`src/rtl/mac_pipe_acc.sv`:
```
// mac_pipe_acc: two-stage pipelined signed multiply-accumulate for the TABLA PE ALU.
// Stage 1 registers the full-width product and control. Stage 2 adds the product
// to either the sign-extended pre_result or the current output, then wraps or
// saturates into the guarded OUT_LEN-bit result.
module mac_pipe_acc #(
   parameter int LEN     = 8,
   parameter int OUT_LEN = 2*LEN+4,
   parameter int SAT     = 1
) (
   input  logic               clk,
   input  logic               reset,
   input  logic               in_valid,
   input  logic               mode,
   input  logic               first,
   input  logic               last,
   input  logic [LEN-1:0]     in1,
   input  logic [LEN-1:0]     in2,
   input  logic [LEN-1:0]     pre_result,
   output logic [OUT_LEN-1:0] out,
   output logic               out_valid,
   output logic               overflow,
   output logic               ovf_sticky,
   output logic               done
);

   localparam logic [OUT_LEN-1:0] SAT_MAX = {1'b0, {(OUT_LEN-1){1'b1}}};
   localparam logic [OUT_LEN-1:0] SAT_MIN = {1'b1, {(OUT_LEN-1){1'b0}}};

   // Stage 1 state
   logic                 s1_valid_q;
   logic [2*LEN-1:0]     s1_prod_q, s1_prod_d;
   logic [OUT_LEN-1:0]   s1_pre_q, s1_pre_d;
   logic                 s1_mode_q, s1_first_q, s1_last_q;

   // Stage 2 / output state
   logic [OUT_LEN-1:0]   out_q, out_d;
   logic                 out_valid_q;
   logic                 overflow_q, overflow_d;
   logic                 ovf_sticky_q, ovf_sticky_d;
   logic                 done_q, done_d;

   // Stage 2 intermediates
   logic                 fresh;
   logic [OUT_LEN-1:0]   base;
   logic [OUT_LEN:0]     sum;

   // Stage 1 combinational: signed product formed from sign-extended operands
   // (low 2*LEN bits of the unsigned product are the exact signed product).
   always_comb begin
      s1_prod_d = {{LEN{in1[LEN-1]}}, in1} * {{LEN{in2[LEN-1]}}, in2};
      s1_pre_d  = {{(OUT_LEN-LEN){pre_result[LEN-1]}}, pre_result};
   end

   // Stage 1 registers; control is only captured with a valid operand.
   always_ff @(posedge clk) begin
      if (reset) begin
         s1_valid_q <= 1'b0;
         s1_prod_q  <= '0;
         s1_pre_q   <= '0;
         s1_mode_q  <= 1'b0;
         s1_first_q <= 1'b0;
         s1_last_q  <= 1'b0;
      end else begin
         s1_valid_q <= in_valid;
         if (in_valid) begin
            s1_prod_q  <= s1_prod_d;
            s1_pre_q   <= s1_pre_d;
            s1_mode_q  <= mode;
            s1_first_q <= first;
            s1_last_q  <= last;
         end
      end
   end

   // Stage 2 combinational: choose base, add with one guard bit, wrap or clamp.
   // The clamped value is written to out and is what the next op accumulates on.
   always_comb begin
      fresh      = ~s1_mode_q | s1_first_q;
      base       = fresh ? s1_pre_q : out_q;
      sum        = {{(OUT_LEN+1-2*LEN){s1_prod_q[2*LEN-1]}}, s1_prod_q}
                 + {base[OUT_LEN-1], base};
      overflow_d = sum[OUT_LEN] ^ sum[OUT_LEN-1];
      if ((SAT != 0) && overflow_d)
         out_d = sum[OUT_LEN] ? SAT_MIN : SAT_MAX;
      else
         out_d = sum[OUT_LEN-1:0];
      ovf_sticky_d = overflow_d | (~fresh & ovf_sticky_q);
      done_d       = s1_valid_q & (~s1_mode_q | s1_last_q);
   end

   // Output registers; result and flags hold when no op leaves stage 2.
   always_ff @(posedge clk) begin
      if (reset) begin
         out_q        <= '0;
         out_valid_q  <= 1'b0;
         overflow_q   <= 1'b0;
         ovf_sticky_q <= 1'b0;
         done_q       <= 1'b0;
      end else begin
         out_valid_q <= s1_valid_q;
         done_q      <= done_d;
         if (s1_valid_q) begin
            out_q        <= out_d;
            overflow_q   <= overflow_d;
            ovf_sticky_q <= ovf_sticky_d;
         end
      end
   end

   assign out        = out_q;
   assign out_valid  = out_valid_q;
   assign overflow   = overflow_q;
   assign ovf_sticky = ovf_sticky_q;
   assign done       = done_q;

endmodule
```
`config.mk`:
```
export PLATFORM = ihp-sg13g2
export DESIGN_NAME = mac_pipe_acc
export DESIGN_NICKNAME = d
export VERILOG_FILES = /design/src/rtl/mac_pipe_acc.sv
export SDC_FILE = /design/constraint.sdc
export NUM_CORES = 1
export LEC_CHECK = 0
export ABC_AREA = 1
export ABC_CLOCK_PERIOD_IN_PS = 3960
export BUFFER_PORTS_ARGS = -buffer_cell sg13g2_buf_2
export CORE_MARGIN = 17
export CORE_UTILIZATION = 50
export DETAILED_ROUTE_END_ITERATION = 7
export PLACE_DENSITY = 0.68
export SYNTH_ARGS = -nofsm -noshare
export SYNTH_HDL_FRONTEND = slang
export SYNTH_SLANG_ARGS = --single-unit
```
`constraint.sdc`:
```
create_clock -name clk -period 3.96 [get_ports clk]
set_clock_uncertainty 0.1 [all_clocks]
set_input_delay 0.396 -clock clk [delete_from_list [all_inputs] [get_ports clk]]
set_output_delay 0.396 -clock clk [all_outputs]
set_load 0.02 [all_outputs]
```
==> metrics.md, run 1 <==
| Metric | Value |
|---|---|
| Status | `finished clean` |
| Syn-to-layout area delta | `7.48%` |
| Post-DP HPWL | `14300 um` |
| Prevailing post-synth register cell | `dfrbpq_1` |
| CTS resizes | `0` |
| Worst Hold Class | `flip-flop to flip-flop` |
| Crit Path Max Fanout | `8` |
| DRT iter0 DRCs | `185` |
| Largest area contributor in the netlist | `dfrbpq_1` |
| Clock Pin Slew Worst Setup and Hold Paths | `30 ps` |
| R2R depth | `26` |
| Syn Area/Cell | `11.9 sq um` |
| CP Capture Type | `flip-flop` |
| Initial Util | `51.8%` |
| Slew HR | `85.5%` |
| Final Cycle Share | `77.6%` |
| Multi-input logic area | `6800 sq um` |
| Storage cell area | `2550 sq um` |
| Tap cells | `0` |
| Worst path max stage delay | `210 ps` |
| Ports | `54` |
| First-pass GRT wire length | `29200 um` |
| Die width | `178 um` |
| Sequential area share after synthesis | `24.4%` |
| Top cell type's share of synthesized area | `24.4%` |
| Final setup fails | `0` |
| Leading cell type in the layout, fill and taps excluded | `nand2_1` |
| Worst-case clock buffer depth | `2` |
| Hold_buf cts | `0` |
| Hold depth | `2` |
| Setup TNS | `0 ps` |
| Setup bufs post-CTS | `0` |
| FF-to-FF End | `out[5]` |
| Routed length per instance | `17.2 um` |
| Synth Register Bits | `52` |
| Placer Congestion | `0.484` |
| CP Data Required Time | `3910 ps` |
| Peak VDD IR | `6070 uV` |
| Diode count | `0` |
| HP Start | `s1_last_q` |
| Top cells by area, synth | `dfrbpq_1 24%, xnor2_1 13%, nand2_1 11%, a21oi_1 7.7%, o21ai_1 6.0%` |
| DR DRC count | `0` |
| Synth cell types | `29` |
| Leak | `593 nW` |
| Slew @ Worst Pin | `363 ps` |
| GRT Overall Usage | `7.49%` |
| RSZ-0062 raised after global routing | `no` |
| Core Box Area | `20100 sq um` |
| Endpoints failing hold | `0` |
| Worst setup SP type | `flip-flop` |
| GRT overflow | `0` |
| PD cells | `189 nW/um^2` |
| Clk root buf | `buf_8` |
| WP data arrival | `3020 ps` |
| # clock sinks | `52` |
| Largest net degree at the start of global routing | `9` |
| DP Worst Slack | `882 ps` |
| Port Buffers | `53` |
| Minimum clock period | `3070 ps` |
| Die H | `178 um` |
| Filler cells | `1252` |
| Via Count | `5248` |
| Pins over their fanout limit | `0` |
| Via density | `5.28` |
| Reg-to-Reg Start | `s1_mode_q` |
| Die area | `31800 sq um` |
| Max Fclk | `325 MHz` |
| Synth Warn # | `1` |
| Classification of the worst setup path | `flip-flop to flip-flop` |
| Max-slew violations | `0` |
| WHS Endpoint | `s1_last_q` |
| Rows | `37` |
| Final wirelength | `17100 um` |
| Post-synthesis cell area | `10400 sq um` |
| Worst-Skew Late Latency | `180 ps` |
| Mapped Cells | `880` |
| Final worst setup slack | `886 ps` |
| Slowest CP cell | `dfrbpq_1` |
| Number of global-route vias before repair | `5473` |
| Most frequent cells in the layout | `165 x nand2_1, 93 x xnor2_1, 90 x inv_1` |
| Cts bufs inserted | `9` |
| Antenna violations before repair | `0` |
| FF-to-FF setup slack | `890 ps` |
| Nets@finish | `1022` |
| Fraction of layout cells with a size suffix above 1 | `11.9%` |
| Antenna Violating Nets Remaining | `0` |
| CTS tree | `done` |
| DRT Pass-1 Iters | `4` |
| H-tree Lvls | `3` |
| Number of max-cap violations | `0` |
-- how the worst max path moves through the flow --
stage / from / endpoint / slack [ps] / cells past startpoint
6_report: s1_mode_q / out[5] / 890 / 26
5_1_grt: s1_mode_q / out[1] / 500 / 26
4_1_cts: s1_mode_q / out[1] / 850 / 26
3_5_place_dp: s1_mode_q / out[5] / 880 / 26
3_3_place_gp: s1_mode_q / out[1] / 990 / 26
2_1_floorplan: in1[6] / s1_prod_q[14] / 1440 / 27
-- area by class of cell --
cell class | count | area share, %
timing repair buffer | 88 | 6.56
tie | 52 | 3.37
multi-input combinational | 698 | 60.7
clock buffer | 9 | 1.89
inverter | 91 | 4.60
clock inverter | 4 | 0.194
sequential | 52 | 22.7
-- cells in the mapped netlist, types with 12 or more instances --
library cell / count
dfrbpq_1: 52
and2_1: 12
nand2_1: 165
a21o_1: 16
nand3_1: 54
nor2b_1: 15
xor2_1: 31
buf_1: 15
o21ai_1: 69
xnor2_1: 93
a21oi_1: 88
nand2b_1: 17
nand2_2: 38
inv_1: 86
buf_8: 14
nor2_1: 63
-- routing by layer --
layer	vias up	track usage, %	wire length, um
Metal4	0	0	299
Metal5	-	0	0
Metal2	2179	18.0	9060
Metal1	3011	-	-
Metal3	58	12.5	7750
-- sequential cells by signal, summed over array words and instances (netlist names) --
| register | flops |
|---|---|
| s1_pre_q | 8 |
| s1_mode_q | 1 |
| overflow | 1 |
| ovf_sticky | 1 |
| out_valid | 1 |
| s1_prod_q | 16 |
| out | 20 |
| s1_last_q | 1 |
| done | 1 |
| s1_valid_q | 1 |
| s1_first_q | 1 |
-- metrics by stage --
stage	area (sq um)	power, mW	hold slack, ps	cells	utilization (%)
2_1_floorplan	10800	1.70	169	931	-
3_3_place_gp	11000	1.81	185	981	54.5
3_5_place_dp	11000	1.83	192	981	54.5
4_1_cts	11200	2.13	200	994	55.7
5_1_grt	11200	2.28	218	994	55.7
6_report	11200	2.12	193	994	55.7
-- cell families (layout without fill, tap and decap cells) --
group | after synthesis | in the layout | share of synthesized area [%]
compound gates | 185 | 185 | 17.1
xor+xnor | 124 | 124 | 17.3
buf+inv | 129 | 192 | 10.3
flops | 52 | 52 | 24.4
other cells | 1 | 52 | 0.0696
simple gates | 389 | 389 | 30.8
-- power by group --
| group | switching, mW | internal [mW] |
|---|---|---|
| sequential | 0.0302 | 0.801 |
| combinational | 0.554 | 0.434 |
| clock | 0.131 | 0.170 |
| total | 0.715 | 1.40 |
-- critical path, delay by kind of cell (launching register included) --
kind | cells | cell delay, ps
AO/OA/AOI/OAI | 4 | 340
flip-flops | 1 | 210
buffers and inverters | 3 | 550
AND/OR/NAND/NOR | 19 | 1750
Power figures use the tool's default switching activity.
==> inputs of run 2 (changes only) <==
ABC_AREA = 0   (was 1)
ABC_CLOCK_PERIOD_IN_PS = 3100   (was 3960)
clock period = 3.1 ns   (was 3.96 ns; I/O delays follow)
==> run 2 against run 1 <==
  * Sequential share of layout area shrank 3.8 points
  * Clock-buffer cell count stayed put
  * Sequential power grew 31%
  * Synthesized cell count is 19% higher
  * Combinational power up 36%
  * Critical path type is now primary input to flip-flop
  * Final area rose by 20%
  * Clock power increased by 25%
  * First-iteration DRC count up 110%
  * Worst setup slack worse by 650 ps
==> metrics.md, run 2 <==
| Metric | Value |
|---|---|
| CTS tree | `done` |
| Tap cells | `0` |
| Fraction of layout cells with a size suffix above 1 | `8.07%` |
| Placer Congestion | `0.515` |
| Post-DP HPWL | `18900 um` |
| Routed length per instance | `19.5 um` |
| Worst path max stage delay | `210 ps` |
| Minimum clock period | `2860 ps` |
| Post-synthesis cell area | `12900 sq um` |
| Worst path most repeated cell | `o21ai_1` |
| DR WL Metal4 | `490 um` |
| Number of global-route vias before repair | `6936` |
| Hold depth | `2` |
| Leading cell type in the layout, fill and taps excluded | `nand2_1` |
| Worst-Skew Late Latency | `180 ps` |
| Prevailing post-synth register cell | `dfrbpq_1` |
| Worst path bufs/invs | `4` |
| Worst setup SP type | `primary input` |
| Rows | `41` |
| Classification of the worst setup path | `primary input to flip-flop` |
| CP top delay family | `compound AO/OA/AOI/OAI gates` |
| Syn-to-layout area delta | `4.46%` |
| Clock Pin Slew Worst Setup and Hold Paths | `30 ps` |
| Crit Path Max Fanout | `8` |
| Leak | `741 nW` |
| Largest net degree at the start of global routing | `9` |
| Endpoints failing hold | `0` |
| Synth cell types | `43` |
| RSZ-0062 raised after global routing | `no` |
| Die width | `194 um` |
| Antenna violations before repair | `0` |
| Nets@finish | `1205` |
| PD cells | `209 nW/um^2` |
| CP Capture Type | `flip-flop` |
| Worst-case clock buffer depth | `2` |
| Core Box Area | `24800 sq um` |
| FF-to-FF setup slack | `320 ps` |
| Cts bufs inserted | `9` |
| Post-synth top cells | `126 x nand2_1, 123 x o21ai_1, 117 x nor2_1, 107 x xnor2_1, 94 x a21oi_1` |
| Wl on Metal2 | `11900 um` |
| Slew @ Worst Pin | `348 ps` |
| Worst path cell trace | `buf_2, buf_1, buf_2, a22oi_1, o21ai_1, a21oi_1, o21ai_1, nand3_1, a21o_1, xnor2_1, xnor2_1, buf_1, nor2_1, nor4_2, a21o_2, a21o_2, nand3_1, o21ai_1, a21o_1` |
| Worst Hold Class | `flip-flop to flip-flop` |
| Final setup fails | `0` |
| Count leader, synth | `nand2_1` |
| Wire length on Metal3 | `10600 um` |
| CP Data Required Time | `3060 ps` |
| Peak VDD IR | `12700 uV` |
| Via Count | `7010` |
| Mapped Cells | `1050` |
| Die H | `194 um` |
| Placed instance count | `1158` |
| Die area | `37800 sq um` |
| Initial Util | `51.9%` |
| Number of max-cap violations | `0` |
| Final Cycle Share | `92.3%` |
| Filler cells | `1562` |
| Non-Filler Instances | `1177` |
| Synth Register Bits | `52` |
| Most frequent cells in the layout | `126 x nand2_1, 123 x o21ai_1, 117 x nor2_1` |
| Via density | `5.96` |
| Syn Area/Cell | `12.3 sq um` |
| R2R depth | `17` |
| Sequential area share after synthesis | `19.8%` |
| Synth Warn # | `1` |
| H-tree Lvls | `3` |
| Max Fclk | `350 MHz` |
| First-pass GRT wire length | `38800 um` |
| Clk root buf | `buf_8` |
| GRT Overall Usage | `8.10%` |
| Ports | `54` |
| DRT iter0 DRCs | `390` |
| GRT overflow | `0` |
| Top cells by area, synth | `dfrbpq_1 20%, xnor2_1 12%, o21ai_1 8.7%, nand2_1 7.1%, a21oi_1 6.6%` |
| Slew HR | `86.1%` |
| # clock sinks | `52` |
| DR DRC count | `0` |
| Diode count | `0` |
| Uppermost layer routed | `Metal5` |
| Port Buffers | `53` |
| Largest area contributor in the netlist | `dfrbpq_1` |
| Max-slew violations | `0` |
| DRT Pass-1 Iters | `5` |
| Pins over their fanout limit | `0` |
| Setup TNS | `0 ps` |
| Slowest CP cell | `nor4_2` |
| Top cell type's share of synthesized area | `19.8%` |
| Largest register FFs | `20` |
| Antenna Violating Nets Remaining | `0` |
| Hold_buf cts | `0` |
| Status | `finished clean` |
| Levels on crit path | `19` |
| Final wirelength | `23000 um` |
| WP data arrival | `2820 ps` |
==> run 2: changes by cell type in the layout (fill, tap and decap cells not counted), sizes merged, moves of 14 or more <==
cell / delta
buf: +68
nor2: +51
mux2: +15
nand3: -30
a221oi: +16
nor3: +23
a22oi: +20
o21ai: +54
and2: +14
inv: -63
nand2: -74
xnor2: +14
nand4: +14
==> run 2: area by class of cell <==
type,count,area [sq um],area share [%]
clock buffer,9,212,1.58
clock inverter,4,21.8,0.162
inverter,28,191,1.42
multi-input combinational,876,8850,65.8
sequential,52,2550,19.0
tie,52,377,2.81
timing repair buffer,156,1240,9.23
==> run 2: cells by family after synthesis <==
| kind of cell | share of synthesized area, % |
|---|---|
| buffers and inverters | 11.4 |
| XOR/XNOR | 15.3 |
| flip-flops | 19.8 |
| AO/OA/AOI/OAI | 22.4 |
| other | 0.0564 |
| AND/OR/NAND/NOR | 28.9 |
| multiplexers | 2.16 |
==> run 2: worst paths after layout <==
kind	end	from
max	s1_prod_q[15]	in1[2]
min	overflow	overflow
max reg2reg	out[4]	s1_mode_q
min reg2reg	overflow	overflow
==> run 2: worst min-delay path, stage by stage (launching register included) <==
cell and delay [ps]:
dfrbpq_1 170, nand2_1 40, a21oi_1 60
==> run 2: report_power, final <==
part           switching [mW]  total [mW]  internal [mW]
registers              0.0600        1.09           1.03
clock network           0.160       0.378          0.217
logic                   0.740        1.34          0.605
total                   0.960        2.81           1.85
==> run 2: what timing repair did <==
item                       in CTS  in global routing
setup buffers                   0                  6
gates resized for setup         0                  1
setup endpoints to repair       0                  2
==> run 2: per-stage QoR <==
step	instance area, sq um	setup slack (ps)	util [%]	power (mW)	hold slack, ps
floorplan	13200	439	-	2.24	178
global placement	13200	32.3	53.1	2.39	190
detailed placement	13200	23.7	53.1	2.41	199
CTS	13400	207	54.1	2.80	190
global route	13400	1.57	54.3	3.02	192
finish	13400	240	54.3	2.81	201
==> run 2: metal layers <==
layer	vias to the layer above	track usage, %
Metal2	3115	19.9
Metal5	-	0
Metal4	3	0
Metal3	98	13.2
Metal1	3794	-
==> inputs of run 3 (changes only) <==
ABC_AREA = 1   (was 0)
==> run 3 against run 2 <==
  * Total power fell by 3.5%
  * Critical endpoint is now out[17]
  * Largest cell class unchanged
  * Combinational power fell by 5%
  * Die area fell by 16%
  * Wire length fell by 26%
==> metrics.md, run 3 (synthesis gave the netlist of run 1 again) <==
| Metric | Value |
|---|---|
| Classification of the worst setup path | `flip-flop to flip-flop` |
| Initial Util | `51.8%` |
| DRT iter0 DRCs | `244` |
| Crit path launch | `s1_first_q` |
| Die H | `178 um` |
| Hold WS | `195 ps` |
| Minimum clock period | `2760 ps` |
| CTS resizes | `0` |
| Grt Metal3 use | `12.1%` |
| PD cells | `240 nW/um^2` |
| Worst setup SP type | `flip-flop` |
| Nets@finish | `1028` |
| Fraction of layout cells with a size suffix above 1 | `12.3%` |
| Grt Metal2 use | `18.1%` |
| FF-to-FF End | `out[17]` |
| Largest net degree at the start of global routing | `9` |
| Core Box Area | `20100 sq um` |
| CP Data Required Time | `3050 ps` |
| Placer Congestion | `0.484` |
| Clk root buf | `buf_8` |
| Worst-Skew Late Latency | `180 ps` |
| Ports | `54` |
| RSZ-0062 raised after global routing | `no` |
| WP data arrival | `2710 ps` |
| Slew @ Worst Pin | `234 ps` |
| Most frequent cells in the layout | `165 x nand2_1, 93 x xnor2_1, 90 x inv_1` |
| Worst-case clock buffer depth | `2` |
| GRT overflow | `0` |
| Worst path max stage delay | `190 ps` |
| Syn-to-layout area delta | `8.26%` |
| Status | `finished clean` |
| DR DRC count | `0` |
| WHS Endpoint | `done` |
| Peak VDD IR | `9640 uV` |
| Rows | `37` |
| Die width | `178 um` |
| Port Buffers | `53` |
| H-tree Lvls | `3` |
| HP Start | `s1_last_q` |
| FF-to-FF setup slack | `340 ps` |
| Worst path most repeated cell | `nand2_2` |
| Final setup fails | `0` |
| Filler cells | `1226` |
| Clock Pin Slew Worst Setup and Hold Paths | `30 ps` |
| Via density | `5.36` |
| Max-slew violations | `0` |
| # clock sinks | `52` |
| DRT Pass-1 Iters | `4` |
| GRT Overall Usage | `7.38%` |
| Non-Filler Instances | `1000` |
| Routed length per instance | `17.1 um` |
| Hold depth | `2` |
| Diode count | `0` |
| Largest register FFs | `20` |
| Max Fclk | `362 MHz` |
| Design Area, Final | `11300 sq um` |
| Placed Area | `11100 sq um` |
| R2R depth | `27` |
| Antenna Violating Nets Remaining | `0` |
| Multi-input logic area | `6800 sq um` |
| CP Capture Type | `flip-flop` |
| Power, Total | `2.71 mW` |
| Final wirelength | `17100 um` |
| Crit Path Max Fanout | `8` |
| Final Cycle Share | `89.1%` |
| CTS tree | `done` |
| Grt Metal4 use | `0%` |
| First-pass GRT wire length | `28500 um` |
| Setup TNS | `0 ps` |
| Leak | `594 nW` |
| Post-DP HPWL | `14300 um` |
| Storage cell area | `2550 sq um` |
| Number of max-cap violations | `0` |
| Via Count | `5361` |
| Hold_buf cts | `0` |
| Slowest CP cell | `dfrbpq_1` |
| Endpoints failing hold | `0` |
| Pins over their fanout limit | `0` |
| Leading cell type in the layout, fill and taps excluded | `nand2_1` |
| Number of global-route vias before repair | `5405` |
| Slew HR | `90.7%` |
| Reg-to-Reg Start | `s1_first_q` |
| Cts bufs inserted | `9` |
| Setup bufs post-CTS | `0` |
| Die area | `31800 sq um` |
| Placed instance count | `987` |
| Tap cells | `0` |
| Worst Hold Class | `flip-flop to flip-flop` |
| Most Crowded Layer GR | `Metal2` |
| Antenna violations before repair | `0` |
## run 3: cell types whose count changed in the layout (fill, tap and decap cells not counted), moves of 30 or more
cell,before,now
nand3_1,24,54
nor2_1,117,63
buf_1,96,36
nand2_1,126,165
nand2_2,3,38
o21ai_1,123,69
inv_1,28,90
## run 3: worst max-delay path by stage
stage	slack, ps	cells past startpoint	to
2_1_floorplan	660	27	s1_prod_q[14]
3_3_place_gp	310	30	s1_prod_q[14]
6_report	340	27	out[17]
4_1_cts	350	27	out[2]
5_1_grt	70	27	out[5]
3_5_place_dp	240	30	s1_prod_q[14]
## run 3: cell type report
cell class | instances | share of cell area, %
clock inverter | 4 | 0.193
clock buffer | 9 | 1.88
sequential | 52 | 22.6
inverter | 91 | 4.56
timing repair buffer | 94 | 7.23
multi-input combinational | 698 | 60.2
tie | 52 | 3.34
## run 3: per-layer routing
layer / wire [um] / up-vias
Metal1: - / 3021
Metal2: 9000 / 2269
Metal3: 7660 / 71
Metal4: 418 / 0
Metal5: 0 / -
## run 3: power breakdown
group | internal [mW] | switching [mW] | total (mW)
sequential | 1.02 | 0.0377 | 1.06
clock | 0.217 | 0.163 | 0.381
combinational | 0.560 | 0.711 | 1.27
total | 1.80 | 0.912 | 2.71
## run 3: per-stage QoR
| stage | setup slack (ps) | util (%) |
|---|---|---|
| finish | 339 | 56.1 |
| CTS | 345 | 56.1 |
| global placement | 307 | 54.9 |
| global route | 67.7 | 56.1 |
| detailed placement | 238 | 54.9 |
| floorplan | 663 | - |
## run 3: critical path: cells and delay by family (launching register included)
kind	cells	cell delay [ps]
buffers and inverters	4	370
DFF	1	190
and+or+nand+nor	19	1640
AOI/OAI and AO/OA	4	340
